### src/rtl/tt_print_ctl_pkg.sv
// Shared types and constants for the console typewriter print sequencer.
package tt_print_ctl_pkg;

  // Sequencer states.
  typedef enum logic [2:0] {
    INIT, IDLE, XLATE, SHIFT, SHIFT_SETTLE, OP, OP_SETTLE
  } state_t;

  // The magnet strobe that the active timer phase drives.
  typedef enum logic [2:0] {
    K_NONE, K_PRINT, K_SPACE, K_CR, K_UP, K_DOWN
  } kind_t;

  // Dispatch decision taken once the translator result is available.
  typedef enum logic [2:0] {
    D_CR, D_SPACE, D_UP, D_DOWN, D_PRINT, D_DROP
  } disp_t;

  // Phases of the strobe timer.
  typedef enum logic [1:0] {
    PH_IDLE, PH_STROBE, PH_SETTLE
  } phase_t;

  localparam logic [7:0] EBCDIC_NL = 8'h15;
  localparam logic [7:0] EBCDIC_SP = 8'h40;

  localparam int DEF_XLATE_LAT     = 3;
  localparam int DEF_STROBE_CYC    = 4;
  localparam int DEF_SETTLE_CYC    = 16;
  localparam int DEF_CR_SETTLE_CYC = 64;
  localparam int DEF_LINE_LEN      = 80;

  // Width of the strobe timer's counter and length inputs.
  localparam int TW = 16;

  // Chooses the mechanical operation for a translated character.
  // The upper flag wins when both case flags are set.
  function automatic disp_t classify(input logic [7:0] ch,
                                     input logic       upper,
                                     input logic       lower,
                                     input logic [5:0] code,
                                     input logic       case_upper);
    disp_t d;
    if (ch == EBCDIC_NL)           d = D_CR;
    else if (ch == EBCDIC_SP)      d = D_SPACE;
    else if (upper || lower) begin
      if (upper != case_upper)     d = upper ? D_UP : D_DOWN;
      else                         d = D_PRINT;
    end
    else if (code != '0)           d = D_PRINT;
    else                           d = D_DROP;
    return d;
  endfunction

endpackage

### src/rtl/tt_print_ctl_if.sv
// Character handshake between the console data register and the print sequencer.
interface tt_print_ctl_if;
  logic [7:0] i_char;
  logic       i_char_valid;
  logic       o_char_ready;

  modport master (output i_char, output i_char_valid, input o_char_ready);
  modport slave  (input i_char, input i_char_valid, output o_char_ready);
endinterface

### src/rtl/tt_print_ctl_timer.sv
// tt_strobe_timer: loadable down-counter giving a strobe-high phase followed by
// a settle phase. strobe_end_o marks the last strobe cycle, done_o the last
// cycle of the whole operation (settle of zero makes them coincide).
module tt_strobe_timer
  import tt_print_ctl_pkg::*;
(
  input  logic          clk_i,
  input  logic          reset_i,
  input  logic          load_i,
  input  logic [TW-1:0] strobe_len_i,
  input  logic [TW-1:0] settle_len_i,
  output logic          strobe_o,
  output logic          strobe_end_o,
  output logic          busy_o,
  output logic          done_o
);

  phase_t        phase_q, phase_d;
  logic [TW-1:0] cnt_q, cnt_d;
  logic [TW-1:0] settle_q, settle_d;

  // Phase sequencing; a load restarts the strobe phase unconditionally.
  always_comb begin
    // NOTE: every combinational output gets a default first so no latch is inferred.
    phase_d      = phase_q;
    cnt_d        = cnt_q;
    settle_d     = settle_q;
    strobe_end_o = (phase_q == PH_STROBE) && (cnt_q == TW'(1));
    done_o       = (strobe_end_o && (settle_q == '0)) ||
                   ((phase_q == PH_SETTLE) && (cnt_q == TW'(1)));
    if (load_i) begin
      phase_d  = PH_STROBE;
      cnt_d    = strobe_len_i;
      settle_d = settle_len_i;
    end else if (strobe_end_o) begin
      if (settle_q == '0) begin
        phase_d = PH_IDLE;
      end else begin
        phase_d = PH_SETTLE;
        cnt_d   = settle_q;
      end
    end else if (phase_q == PH_SETTLE) begin
      if (cnt_q == TW'(1)) phase_d = PH_IDLE;
      else                 cnt_d   = cnt_q - TW'(1);
    end else if (phase_q == PH_STROBE) begin
      cnt_d = cnt_q - TW'(1);
    end
  end

  // Timer state register with synchronous reset.
  always_ff @(posedge clk_i) begin
    // NOTE: state registers use non-blocking assignments so all flops update together.
    if (reset_i) begin
      phase_q  <= PH_IDLE;
      cnt_q    <= '0;
      settle_q <= '0;
    end else begin
      phase_q  <= phase_d;
      cnt_q    <= cnt_d;
      settle_q <= settle_d;
    end
  end

  assign strobe_o = (phase_q == PH_STROBE);
  assign busy_o   = (phase_q != PH_IDLE);

endmodule

### src/rtl/tt_print_ctl.sv
// tt_print_ctl: console typewriter print sequencer. Accepts EBCDIC characters,
// waits out the external translator and issues timed magnet strobes.
// Optional feature macro TT_AUTO_CR_EN adds a column counter that inserts a
// carrier return once LINE_LEN columns have been printed.
module tt_print_ctl
  import tt_print_ctl_pkg::*;
#(
  parameter int XLATE_LAT     = DEF_XLATE_LAT,   // >= 1
  parameter int STROBE_CYC    = DEF_STROBE_CYC,
  parameter int SETTLE_CYC    = DEF_SETTLE_CYC,
  parameter int CR_SETTLE_CYC = DEF_CR_SETTLE_CYC,
  parameter int LINE_LEN      = DEF_LINE_LEN
) (
  input  logic           i_clk,
  input  logic           i_reset,
  tt_print_ctl_if.slave  chan,
  output logic [7:0]     o_data_reg,
  input  logic [5:0]     i_tt_code,
  input  logic           i_lower_case_character,
  input  logic           i_upper_case_character,
  output logic [5:0]     o_tt_sel,
  output logic           o_print,
  output logic           o_space,
  output logic           o_cr,
  output logic           o_shift_up,
  output logic           o_shift_down,
  output logic           o_case_upper,
  output logic           o_unprintable
);

  state_t        state_q, state_d;
  kind_t         kind_q, kind_d;
  logic [7:0]    xcnt_q, xcnt_d;
  logic [7:0]    data_q, data_d;
  logic [5:0]    sel_q, sel_d;
  logic          upper_q, upper_d, lower_q, lower_d;
  logic          case_q, case_d;
  logic          ready_q, ready_d;
  logic          unp_q, unp_d;

  logic          t_load, t_strobe, t_end, t_busy, t_done;
  logic [TW-1:0] t_settle;
  logic          go, do_print, finish;
  logic          need_cr, resume_q;
  disp_t         disp;

  assign disp = classify(data_q, upper_q, lower_q, sel_q, case_q);

  tt_strobe_timer u_timer (
    .clk_i        (i_clk),
    .reset_i      (i_reset),
    .load_i       (t_load),
    .strobe_len_i (TW'(STROBE_CYC)),
    .settle_len_i (t_settle),
    .strobe_o     (t_strobe),
    .strobe_end_o (t_end),
    .busy_o       (t_busy),
    .done_o       (t_done)
  );

  // Sequencer next-state, timer loads and dispatch of translated characters.
  always_comb begin
    state_d  = state_q;
    kind_d   = kind_q;
    xcnt_d   = xcnt_q;
    data_d   = data_q;
    sel_d    = sel_q;
    upper_d  = upper_q;
    lower_d  = lower_q;
    case_d   = case_q;
    unp_d    = 1'b0;
    t_load   = 1'b0;
    t_settle = TW'(SETTLE_CYC);
    go       = 1'b0;
    do_print = 1'b0;
    finish   = 1'b0;

    case (state_q)
      INIT: begin
        // Drive the carriage to lower case before accepting characters.
        if (!t_busy) begin
          t_load = 1'b1;
          kind_d = K_DOWN;
        end else if (t_done) begin
          state_d = IDLE;
          kind_d  = K_NONE;
        end
      end
      IDLE: begin
        if (chan.i_char_valid && ready_q) begin
          data_d  = chan.i_char;
          xcnt_d  = '0;
          state_d = XLATE;
        end
      end
      XLATE: begin
        xcnt_d = xcnt_q + 8'd1;
        if (xcnt_q == 8'(XLATE_LAT - 1)) begin
          sel_d   = i_tt_code;
          upper_d = i_upper_case_character;
          lower_d = i_lower_case_character;
        end
        if (xcnt_q == 8'(XLATE_LAT)) go = 1'b1;
      end
      SHIFT: begin
        if (t_end) case_d = ~case_q;
        if (t_done)     do_print = 1'b1;
        else if (t_end) state_d  = SHIFT_SETTLE;
      end
      SHIFT_SETTLE: if (t_done) do_print = 1'b1;
      OP: begin
        if (t_done)     finish  = 1'b1;
        else if (t_end) state_d = OP_SETTLE;
      end
      OP_SETTLE: if (t_done) finish = 1'b1;
      default: state_d = INIT;
    endcase

    // An inserted carrier return resumes the pending character afterwards.
    if (finish) begin
      if (resume_q) begin
        go = 1'b1;
      end else begin
        state_d = IDLE;
        kind_d  = K_NONE;
      end
    end

    if (go) begin
      t_load  = 1'b1;
      state_d = OP;
      if (need_cr) begin
        kind_d   = K_CR;
        t_settle = TW'(CR_SETTLE_CYC);
      end else begin
        case (disp)
          D_CR: begin
            kind_d   = K_CR;
            t_settle = TW'(CR_SETTLE_CYC);
          end
          D_SPACE: kind_d   = K_SPACE;
          D_UP:    begin kind_d = K_UP;   state_d = SHIFT; end
          D_DOWN:  begin kind_d = K_DOWN; state_d = SHIFT; end
          D_PRINT: do_print = 1'b1;
          default: begin
            t_load  = 1'b0;
            state_d = IDLE;
            kind_d  = K_NONE;
            unp_d   = 1'b1;
          end
        endcase
      end
    end

    if (do_print) begin
      t_load  = 1'b1;
      state_d = OP;
      kind_d  = K_PRINT;
    end

    // Ready follows the drop pulse by one cycle.
    ready_d = (state_d == IDLE) && !unp_d;
  end

  // Sequencer registers; reset aborts any operation and re-runs INIT.
  always_ff @(posedge i_clk) begin
    if (i_reset) begin
      state_q <= INIT;
      kind_q  <= K_NONE;
      xcnt_q  <= '0;
      data_q  <= '0;
      sel_q   <= '0;
      upper_q <= 1'b0;
      lower_q <= 1'b0;
      case_q  <= 1'b0;
      ready_q <= 1'b0;
      unp_q   <= 1'b0;
    end else begin
      state_q <= state_d;
      kind_q  <= kind_d;
      xcnt_q  <= xcnt_d;
      data_q  <= data_d;
      sel_q   <= sel_d;
      upper_q <= upper_d;
      lower_q <= lower_d;
      case_q  <= case_d;
      ready_q <= ready_d;
      unp_q   <= unp_d;
    end
  end

`ifdef TT_AUTO_CR_EN
  logic [15:0] col_q, col_d;
  logic        resume_d;

  assign need_cr = (col_q >= 16'(LINE_LEN)) &&
                   (disp inside {D_SPACE, D_PRINT, D_UP, D_DOWN});

  // Column count and pending-character flag for automatic carrier return.
  always_comb begin
    col_d    = col_q;
    resume_d = go ? need_cr : resume_q;
    if (t_load && (kind_d == K_CR))                              col_d = '0;
    else if (t_load && ((kind_d == K_PRINT) || (kind_d == K_SPACE))) col_d = col_q + 16'd1;
  end

  // Column counter registers.
  always_ff @(posedge i_clk) begin
    if (i_reset) begin
      col_q    <= '0;
      resume_q <= 1'b0;
    end else begin
      col_q    <= col_d;
      resume_q <= resume_d;
    end
  end
`else
  assign need_cr  = 1'b0;
  assign resume_q = 1'b0;
`endif

  assign chan.o_char_ready = ready_q;
  assign o_data_reg        = data_q;
  assign o_tt_sel          = sel_q;
  assign o_case_upper      = case_q;
  assign o_unprintable     = unp_q;
  assign o_print           = t_strobe && (kind_q == K_PRINT);
  assign o_space           = t_strobe && (kind_q == K_SPACE);
  assign o_cr              = t_strobe && (kind_q == K_CR);
  assign o_shift_up        = t_strobe && (kind_q == K_UP);
  assign o_shift_down      = t_strobe && (kind_q == K_DOWN);

endmodule

### src/flat_wrapper.sv
// flat-port wrapper written by rule: the top's interface ports become plain ports
module tt_print_ctl_flat import tt_print_ctl_pkg::*;
#(
  parameter int XLATE_LAT     = DEF_XLATE_LAT,          
  parameter int STROBE_CYC    = DEF_STROBE_CYC,
  parameter int SETTLE_CYC    = DEF_SETTLE_CYC,
  parameter int CR_SETTLE_CYC = DEF_CR_SETTLE_CYC,
  parameter int LINE_LEN      = DEF_LINE_LEN
)
  (i_clk, i_reset, o_data_reg, i_tt_code, i_lower_case_character, i_upper_case_character, o_tt_sel, o_print, o_space, o_cr, o_shift_up, o_shift_down, o_case_upper, o_unprintable, chan_i_char, chan_i_char_valid, chan_o_char_ready);
  tt_print_ctl_if chan_i ();
  input  logic i_clk;
  input  logic i_reset;
  output logic [7:0] o_data_reg;
  input  logic [5:0] i_tt_code;
  input  logic i_lower_case_character;
  input  logic i_upper_case_character;
  output logic [5:0] o_tt_sel;
  output logic o_print;
  output logic o_space;
  output logic o_cr;
  output logic o_shift_up;
  output logic o_shift_down;
  output logic o_case_upper;
  output logic o_unprintable;
  input wire logic [$bits(chan_i.i_char)-1:0] chan_i_char;
  input wire logic [$bits(chan_i.i_char_valid)-1:0] chan_i_char_valid;
  output wire logic [$bits(chan_i.o_char_ready)-1:0] chan_o_char_ready;
  assign chan_i.i_char = chan_i_char;
  assign chan_i.i_char_valid = chan_i_char_valid;
  assign chan_o_char_ready = chan_i.o_char_ready;
  tt_print_ctl #(.XLATE_LAT(XLATE_LAT), .STROBE_CYC(STROBE_CYC), .SETTLE_CYC(SETTLE_CYC), .CR_SETTLE_CYC(CR_SETTLE_CYC), .LINE_LEN(LINE_LEN)) u_core (.i_clk(i_clk), .i_reset(i_reset), .chan(chan_i), .o_data_reg(o_data_reg), .i_tt_code(i_tt_code), .i_lower_case_character(i_lower_case_character), .i_upper_case_character(i_upper_case_character), .o_tt_sel(o_tt_sel), .o_print(o_print), .o_space(o_space), .o_cr(o_cr), .o_shift_up(o_shift_up), .o_shift_down(o_shift_down), .o_case_upper(o_case_upper), .o_unprintable(o_unprintable));
endmodule
### config.mk
export PLATFORM = ihp-sg13g2
export DESIGN_NAME = tt_print_ctl_flat
export DESIGN_NICKNAME = d
export VERILOG_FILES = /design/src/rtl/tt_print_ctl_pkg.sv /design/src/rtl/tt_print_ctl_if.sv /design/src/rtl/tt_print_ctl_timer.sv /design/src/rtl/tt_print_ctl.sv /design/src/flat_wrapper.sv
export SDC_FILE = /design/constraint.sdc
export NUM_CORES = 1
export LEC_CHECK = 0
export BUFFER_PORTS_ARGS = -buffer_cell sg13g2_buf_4
export CAP_MARGIN = 20
export CORE_UTILIZATION = 65
export DETAILED_ROUTE_END_ITERATION = 6
export GPL_TIMING_DRIVEN = 0
export PLACE_DENSITY = 0.91
export SYNTH_ARGS = -nofsm -noshare
export SYNTH_HDL_FRONTEND = slang
export SYNTH_HIERARCHICAL = 1
export SYNTH_SLANG_ARGS = --single-unit
export TNS_END_PERCENT = 10
### constraint.sdc
create_clock -name i_clk -period 6.1 [get_ports i_clk]
set_clock_uncertainty 0.2 [all_clocks]
set_input_delay 0.61 -clock i_clk [delete_from_list [all_inputs] [get_ports i_clk]]
set_output_delay 0.61 -clock i_clk [all_outputs]
set_load 0.02 [all_outputs]
======== Word-level counts from Yosys, hierarchy flattened ========
Cells that the tools add are included.
word-level totals
  register bits after elaboration ......... 67
  input port bits ......................... 19
  output and inout bits ................... 22
  word-level logic and storage cells ...... 143
operators by class
  eq/ne operators ......................... 29
  mux-type cells .......................... 54
  add/subtract/negate cells ............... 2
  reductions and logical operators ........ 41
  bitwise operators ....................... 1
operators with widths
  operator                                            number
  two-way mux 16 bit                                  6
  two-way mux 3 bit                                   20
  one-hot mux 3 bit (5 select lines)                  2
  == test 3 x 2 -> 1 bit, second input constant       6
  == test 3 bit, second input constant                6
  two-way mux 1 bit                                   18
  == test 16 x 1 -> 1 bit, second input constant      1
  == test 8 x 2 -> 1 bit, second input constant       2
  zero test 16 bit                                    1
  one-hot mux 8 bit (2 select lines)                  1
  subtractor 16 x 1 -> 16 bit, second input constant  1
  == test 3 x 1 -> 1 bit, second input constant       4
  AND reduction 2 bit                                 6
  logical AND 1 bit                                   10
  OR reduction 2 bit                                  5
  nonzero test 3 bit                                  3
  adder 8 x 1 -> 8 bit, second input constant         1
  == test 8 x 5 -> 1 bit, second input constant       1
  == test 8 x 7 -> 1 bit, second input constant       1
  two-way mux 2 bit                                   4
  two-way mux 8 bit                                   1
  nonzero test 2 bit                                  4
  two-way mux 7 bit                                   1
  zero test 3 bit                                     2
  other kinds (16)                                    20

======== Depth between registers and ports, before layout ========
Gate-level depths: netlist of run 1.
  depth in word-level cells ............... 12
  depth in mapped cells ................... 13
  depth with buffers taken out ............ 12

======== Modules after synthesis ========
The synthesis of run 1 kept the hierarchy.
modules (own cells, without submodules)
  module           times used  sequential area each (µm²)  cells each  area an instance (µm²)
  tt_strobe_timer  1           1665.6                      246         3664.9
  tt_print_ctl     1           1616.6                      235         3507.2

======== Worst setup path before layout of run 1 ========
OpenSTA, ideal clock, no wires.
  path type ............................... reg2reg
  from .................................... reg u_core.u_timer.settle_q[1]
  to ...................................... reg u_core.u_timer.cnt_q[15]
  required time ........................... 5.781 ns
  setup slack ............................. 4.139 ns
  clock period less this slack ............ 1.961 ns
  setup time .............................. 0.119 ns
  cell stages (with the launch flop) ...... 13
  buffers on the path ..................... 2
  data arrival time ....................... 1.642 ns
  cell sequence ........................... dfrbpq_1 > nor4_1 > nand4_1 > nand2_1 > and4_1 > inv_1 > a21oi_1 > nor2_1 > o21ai_1 > buf_1 > buf_1 > a221oi_1 > a21o_1
on the way
  longest elaborated chain between the ends .. 9
  elaborated cells between the ends (all ways) .. 11
  those cells by class .................... eq/ne (1); mux (5); reduce/logical (5)
ends and longest elaborated chain
  item                                   line                                      text
  from (decl)                            tt_print_ctl_timer.sv:20                  logic [TW-1:0] settle_q, settle_d;
  from (signal assigned)                 tt_print_ctl_timer.sv:60                  settle_q <= settle_d;
  zero test 16 bit *                     tt_print_ctl_timer.sv:29                  done_o = (strobe_end_o && (settle_q == '0)) ||
  logical AND 1 bit *                    tt_print_ctl_timer.sv:29
  logical OR 1 bit *                     tt_print_ctl_timer.sv:29
  net u_core.t_done                      tt_print_ctl.sv:41                        logic t_load, t_strobe, t_end, t_busy, t_done;
  two-way mux 1 bit *                    tt_print_ctl.sv:107, tt_print_ctl.sv:110
  two-way mux 1 bit *                    -
  two-way mux 1 bit                      tt_print_ctl.sv:136                       case (disp)
  two-way mux 1 bit *                    tt_print_ctl.sv:129                       if (go) begin
  two-way mux 1 bit *                    tt_print_ctl.sv:155                       if (do_print) begin
  net u_core.t_load                      tt_print_ctl.sv:41
  OR reduction 2 bit (no source line) *  -
  to (signal assigned)                   tt_print_ctl_timer.sv:59                  cnt_q <= cnt_d;
  to (decl)                              tt_print_ctl_timer.sv:19                  logic [TW-1:0] cnt_q, cnt_d;
Mark *: on every way through the listed nets, which the timed path passes. The rest lies on a longest branch.
A chain may end at the register's enable or synchronous reset.

======== Worst setup path after layout of run 1 ========
  from .................................... reg u_core.u_timer.settle_q[1]
  to ...................................... reg u_core.u_timer.settle_q[13]
on the way
  longest elaborated chain between the ends .. 8
ends and longest elaborated chain
  item                 line
  zero test 16 bit *   tt_print_ctl_timer.sv:29
  logical AND 1 bit *  tt_print_ctl_timer.sv:29
  logical OR 1 bit *   tt_print_ctl_timer.sv:29
  net u_core.t_done    tt_print_ctl.sv:41
  two-way mux 1 bit *  tt_print_ctl.sv:107, tt_print_ctl.sv:110
  two-way mux 1 bit *  -
  two-way mux 1 bit    tt_print_ctl.sv:136
  two-way mux 1 bit *  tt_print_ctl.sv:129
  two-way mux 1 bit *  tt_print_ctl.sv:155
  net u_core.t_load    tt_print_ctl.sv:41
Marks and branches as above.

==> results_dict.tcl, run 1 <==
set metrics [dict create \
    drv_fanout 1 \
    fillers 422 \
    cts_max_path_buffers 2 \
    clkSinkCount 67 \
    ys_warn_count 5 \
    fp.dieH_um 140 \
    synth_largest_area_cell "dfrbpq_1" \
    synthCells 481 \
    yosys.area.top_type_share 0.458 \
    use_metal3 0.175 \
    fp.dieW_um 140 \
    tap_cells 0 \
    startpoint_type "flop" \
    violations "max-fanout violations" \
    io_pins 41 \
    floorplan.rows 27 \
    grt-busiest-layer "Metal2" \
    hp-class "reg -> reg" \
    ys_types 36 \
    root_buffer "buf_4" \
    metal2_usage 0.273 \
    total_power_mw 1.05 \
    drive_gt1_frac 0.117 \
    criticalPathCategory "reg -> reg" \
    grt_pass1_vias 3868 \
    initial_core_util 0.672 \
    grt_remaining_overflow 0 \
    min_period_over_period 0.425 \
    postCtsSetupBuffers 0 \
    power.switching_uw 194 \
    grt_start_max_net_pins 17 \
    worst-endpoint-arrival_ns 2.60 \
    setup_viol 0 \
    ys.flop_type "dfrbpq_1" \
    finalNetCount 677 \
    drtAntennaViolNets 0 \
    hpwl_um 11700 \
    clock_latency_ns 0.34 \
    dr.pass1.iters 5 \
    setup_tns_ns 0 \
    antenna_cells 0 \
    wl_um 15200 \
    max-vdd-ir-drop_uv 1150 \
    end_kind "flop" \
    multi_input_area_mm2 0.00347 \
    avgSynthCellArea_um2 14.9 \
    timing.final.ws_setup_ns 3.51 \
    leakage_nw 159 \
    portBuffers 40 \
    htree_levels 4 \
    powerDensity_mw_per_mm2 115 \
    rsz0062_at_grt "false" \
    gp_congestion 0.558 \
    power.share.switching 0.186 \
    worst_pin_slew_ns 0.394 \
    core_area_mm2 0.0107 \
    hold_buffers 0 \
    place_ws_ns 3.56 \
    clkSlewWorstSetupHoldPaths_ns 0.03 \
    viasPerCell 5.97 \
    syn_to_final_growth_pct 26.5 \
    clockPowerShare 0.318 \
    cts_buffers 17 \
    seq_area_frac_synth 0.458 \
    reg.largest.list "u_core/u_timer/cnt_q: 16 flops, u_core/u_timer/settle_q: 16 flops" \
    synth_area_leaders "dfrbpq_1 46%, nand2_1 9.3%, a21oi_1 8.5%" \
    relSlewSlack 0.843 \
    status "finished, violations left" \
    max_freq_mhz 386 \
    seq_area_mm2 0.00328 \
    hold_viol_final 0 \
    p_comb_frac 0.080 \
    dieArea_mm2 0.0196 \
    cts_tree "done" \
    critPathMaxFanout 8 \
    slew_viol_final 0 \
    routedWlPerCell_um 22.7 \
    worstPathRequired_ns 6.11 \
    period_needed_ns 2.59 \
    seqPwrFrac 0.601 \
    yosys_register_bits 67 \
    drt_iter0_drc 406 \
    antenna_found_initial 0 \
    grt_pass1_wl_um 24700 \
    syn-cell-area_mm2 0.00717 \
    internal_power_uw 851 \
    track_usage 0.112 \
    vias 3997 \
    metal4_usage 0.0112 \
    cap_viol_max_count 0 \
    drcViolationCount 0 \
    cts_resized 0 \
]
[synthesized netlist by cell type (4+ instances only)]
library cell,number
nor4_1,13
a21o_1,9
a22oi_1,6
nand3b_1,5
nor4_2,6
buf_1,18
nor2_1,36
inv_1,15
and4_1,5
nor2b_1,8
a221oi_1,6
nor3_1,10
and2_1,10
o21ai_1,33
nand2_1,92
nand3_1,14
dfrbpq_1,67
a21oi_1,67
or2_1,5
and3_1,6
nand4_1,11
nand2b_1,15
buf_8,4
[area by class of cell]
cell class,count,area share
multi-input cells,372,0.383
clock buffers,17,0.0432
repair buffers,63,0.0824
clock inverters,13,0.00780
flip-flops and latches,67,0.362
inverters,15,0.00900
tie cells,98,0.0784
plain buffers,24,0.0348
[worst max-delay path, cell delays in order, from the launching register on]
cell and delay (ns):
dfrbpq_1 0.21, nor4_1 0.21, nand4_1 0.24, nand2_1 0.15
and4_1 0.30, inv_1 0.06, a21oi_1 0.12, nor2_1 0.06
o21ai_1 0.08, inv_1 0.10, buf_1 0.12, buf_1 0.18
buf_1 0.14, buf_1 0.15, nand2_1 0.07, a21oi_1 0.07
[worst paths after layout]
path                               from                           to  slack (ns)  cells past startpoint
max reg2reg  u_core/u_timer/settle_q[1]  u_core/u_timer/settle_q[13]        3.51                     15
min reg2reg        u_core/o_data_reg[3]         u_core/o_data_reg[3]        0.11                      2
min                u_core/o_data_reg[3]         u_core/o_data_reg[3]        0.11                      2
max          u_core/u_timer/settle_q[1]  u_core/u_timer/settle_q[13]        3.51                     15
[power groups by stage]
stage	sequential [mW]	clock (mW)	combinational (mW)
floorplan	0.629	0	0.0538
global placement	0.633	0	0.0731
detailed placement	0.634	0	0.0791
CTS	0.628	0.337	0.0804
global route	0.630	0.360	0.0923
finish	0.629	0.333	0.0841
[cell families (layout without fill, tap and decap cells)]
kind of cell,after synthesis,count (layout),synth area share
XOR/XNOR,3,3,0.00607
AO/OA/AOI/OAI,123,123,0.168
AND/OR/NAND/NOR,245,245,0.308
multiplexers,1,1,0.00253
buffers and inverters,39,132,0.0554
other,3,98,0.00304
flip-flops,67,67,0.458
[metrics by stage]
step | util | instances | hold WS, ns | instance area [um^2]
6_report | 0.849 | 669 | 0.111 | 9070
5_1_grt | 0.849 | 669 | 0.126 | 9070
4_1_cts | 0.849 | 669 | 0.112 | 9070
3_5_place_dp | 0.806 | 639 | 0.103 | 8610
3_3_place_gp | 0.791 | 616 | 0.0968 | 8440
2_1_floorplan | - | 576 | 0.0837 | 7860
[cells in the final DEF, fill, tap and decap left out, drive strengths merged, types with 11 or more instances in the layout]
master and instances:
buf 104, nand2 93, a21oi 69, tiehi 68, dfrbpq 67, nor2 38
o21ai 33, tielo 30, inv 28, nor4 19, nand2b 15, nand3 14
nand4 11, and2 11
[routing by layer]
layer / wire length [um] / vias up / share of wire
Metal4: 1390 / 19 / 0.091
Metal1: - / 1998 / -
Metal5: 122 / - / 0.0080
Metal2: 7010 / 1746 / 0.46
Metal3: 6690 / 234 / 0.44
Note: power is estimated with default switching activity, not from simulation.
==> run 2: changes to the inputs <==
- CORE_UTILIZATION: 65 -> 61
- PLACE_DENSITY: 0.91 -> 0.86
- clock period: 6.1 -> 2.45 ns (I/O delays scaled with it)
==> run 2 against run 1 <==
Net effect:
- largest cell class unchanged
- clock-buffer cell count did not move
- sequential power rose by 150%
- cell count rose by 4.0%
- design area rose by 4.0%
- global-route usage rose by 0.071 points
- die area rose by 4.9%
- routed wire length rose by 6.8%
- largest power group unchanged
- the flow still finishes with violations (max-fanout violations)
==> results_dict.tcl, run 2 (same netlist as run 1, synthesis figures left out) <==
set metrics [dict create \
    cts_tree "done" \
    path_cells "nor4_2 -> and2_2 -> and4_2 -> inv_1 -> a21oi_1 -> nor2_1 -> o21ai_1 -> inv_1 -> buf_1 -> buf_2 -> buf_1 -> buf_1 -> nand2_1 -> a21oi_1" \
    io_pins 41 \
    cts_buffers 17 \
    path_common_cell "buf_1" \
    clkSlewWorstSetupHoldPaths_ns 0.03 \
    final_cell_mix "92 x nand2_1, 68 x tiehi, 67 x a21oi_1, 67 x dfrbpq_1, 47 x buf_1" \
    antenna_found_initial 0 \
    syn_to_final_growth_pct 31.5 \
    dieArea_mm2 0.0206 \
    fp.dieH_um 143 \
    place_ws_ns -0.115 \
    period_needed_ns 2.34 \
    clock_latency_ns 0.33 \
    worstHoldStart "chan_i_char_valid" \
    initial_core_util 0.627 \
    cts_max_path_buffers 2 \
    track_usage 0.112 \
    grt_pass1_vias 4000 \
    vias 4127 \
    total_power_mw 2.64 \
    drtAntennaViolNets 0 \
    viasPerCell 5.93 \
    fillers 438 \
    wl_um 16200 \
    worstPathRequired_ns 2.46 \
    grt_pass1_wl_um 26000 \
    end_kind "flop" \
    grt_remaining_overflow 0 \
    gp_congestion 0.539 \
    route.top_layer_used "Metal5" \
    tap_cells 0 \
    antenna_cells 0 \
    hold_viol_final 0 \
    rr_startpoint "u_core/u_timer/cnt_q[5]" \
    core_area_mm2 0.0114 \
    root_buffer "buf_4" \
    routedWlPerCell_um 23.3 \
    cap_viol_max_count 0 \
    hpwl_um 11600 \
    hp-class "in -> reg" \
    slew_viol_final 0 \
    max-vdd-ir-drop_uv 2760 \
    crit_buf_inv 6 \
    drv_fanout 1 \
    final_common_cell "nand2_1" \
    dr.pass1.iters 5 \
    floorplan.rows 28 \
    whs_ns 0.0839 \
    clkSinkCount 67 \
    status "finished, violations left" \
    wl_metal2_um 8120 \
    fp.dieW_um 143 \
    reg.largest.list "u_core/u_timer/cnt_q: 16 flops, u_core/u_timer/settle_q: 16 flops" \
    seq_area_mm2 0.00328 \
    powerDensity_mw_per_mm2 280 \
    path_delay_family "simple AND/OR/NAND/NOR gates" \
    rsz0062_at_grt "false" \
    grt_start_max_net_pins 17 \
    rrSetupSlack_ns 0.11 \
    metal3_length_um 6880 \
    setup_viol 0 \
    startpoint_type "flop" \
    critPathLaunch "u_core/u_timer/cnt_q[5]" \
    portBuffers 40 \
    cpMaxStageDelayCell "nor4_2" \
    violations "max-fanout violations" \
    timing.final.ws_setup_ns 0.110 \
    drt_iter0_drc 500 \
    min_period_over_period 0.955 \
    max_freq_mhz 427 \
    finalNetCount 704 \
    worst-endpoint-arrival_ns 2.35 \
    critical-path-max-stage-delay_ns 0.30 \
    worst_pin_slew_ns 0.456 \
    multi_input_area_mm2 0.00347 \
    relSlewSlack 0.818 \
    dr_wl_metal4_um 1180 \
    leakage_nw 192 \
    drcViolationCount 0 \
    htree_levels 4 \
    criticalPathCategory "reg -> reg" \
    critPathMaxFanout 8 \
    drive_gt1_frac 0.119 \
]
## run 2: report_power, final
part,internal (mW),total [mW],switching [mW]
registers,1.53,1.56,0.0315
clock network,0.508,0.844,0.337
logic,0.0981,0.231,0.132
total,2.14,2.64,0.501
## run 2: final timing paths
| check | endpoint | depth (start not counted) |
|---|---|---|
| setup / recovery | u_core/u_timer/settle_q[13] | 14 |
| hold / removal | u_core/o_data_reg[7] | 5 |
| setup reg to reg | u_core/u_timer/settle_q[13] | 14 |
| hold reg to reg | u_core/o_data_reg[5] | 2 |
## run 2: area by class of cell
| cell class | instances | share of cell area |
|---|---|---|
| tie | 98 | 0.0754 |
| clock inverter | 13 | 0.00750 |
| clock buffer | 17 | 0.0416 |
| inverter | 15 | 0.00866 |
| timing repair buffer | 90 | 0.117 |
| buffer | 24 | 0.0335 |
| multi-input combinational | 372 | 0.368 |
| sequential | 67 | 0.348 |
## run 2: metrics by stage
step	cell area, um^2	instances	utilization	TNS, ns
after floorplan	7860	576	-	0
after global placement	8440	616	0.739	0
after detailed placement	8610	639	0.753	-1.02
after CTS	9370	689	0.820	0
after global routing	9430	696	0.825	0
final	9430	696	0.825	0
## run 2: routing by layer
metal	vias up	GRT usage
Metal3	230	0.169
Metal4	14	0.00704
Metal2	1833	0.288
Metal1	2050	-
Metal5	-	0
## run 2: timing repair
action                                  CTS  global route
gates resized for setup                   1             4
endpoints found under the setup margin   15            17
pin swaps                                 3             2
hold endpoints to repair                 26             0
setup buffers                             3             7
hold buffers                             17             0
## run 2: worst register-to-register path, delay by kind of cell (launching register included)
kind	cells	stage delay, ns
flip-flops	1	0.20
AO/OA/AOI/OAI	3	0.27
buffers and inverters	6	0.65
AND/OR/NAND/NOR	5	0.89
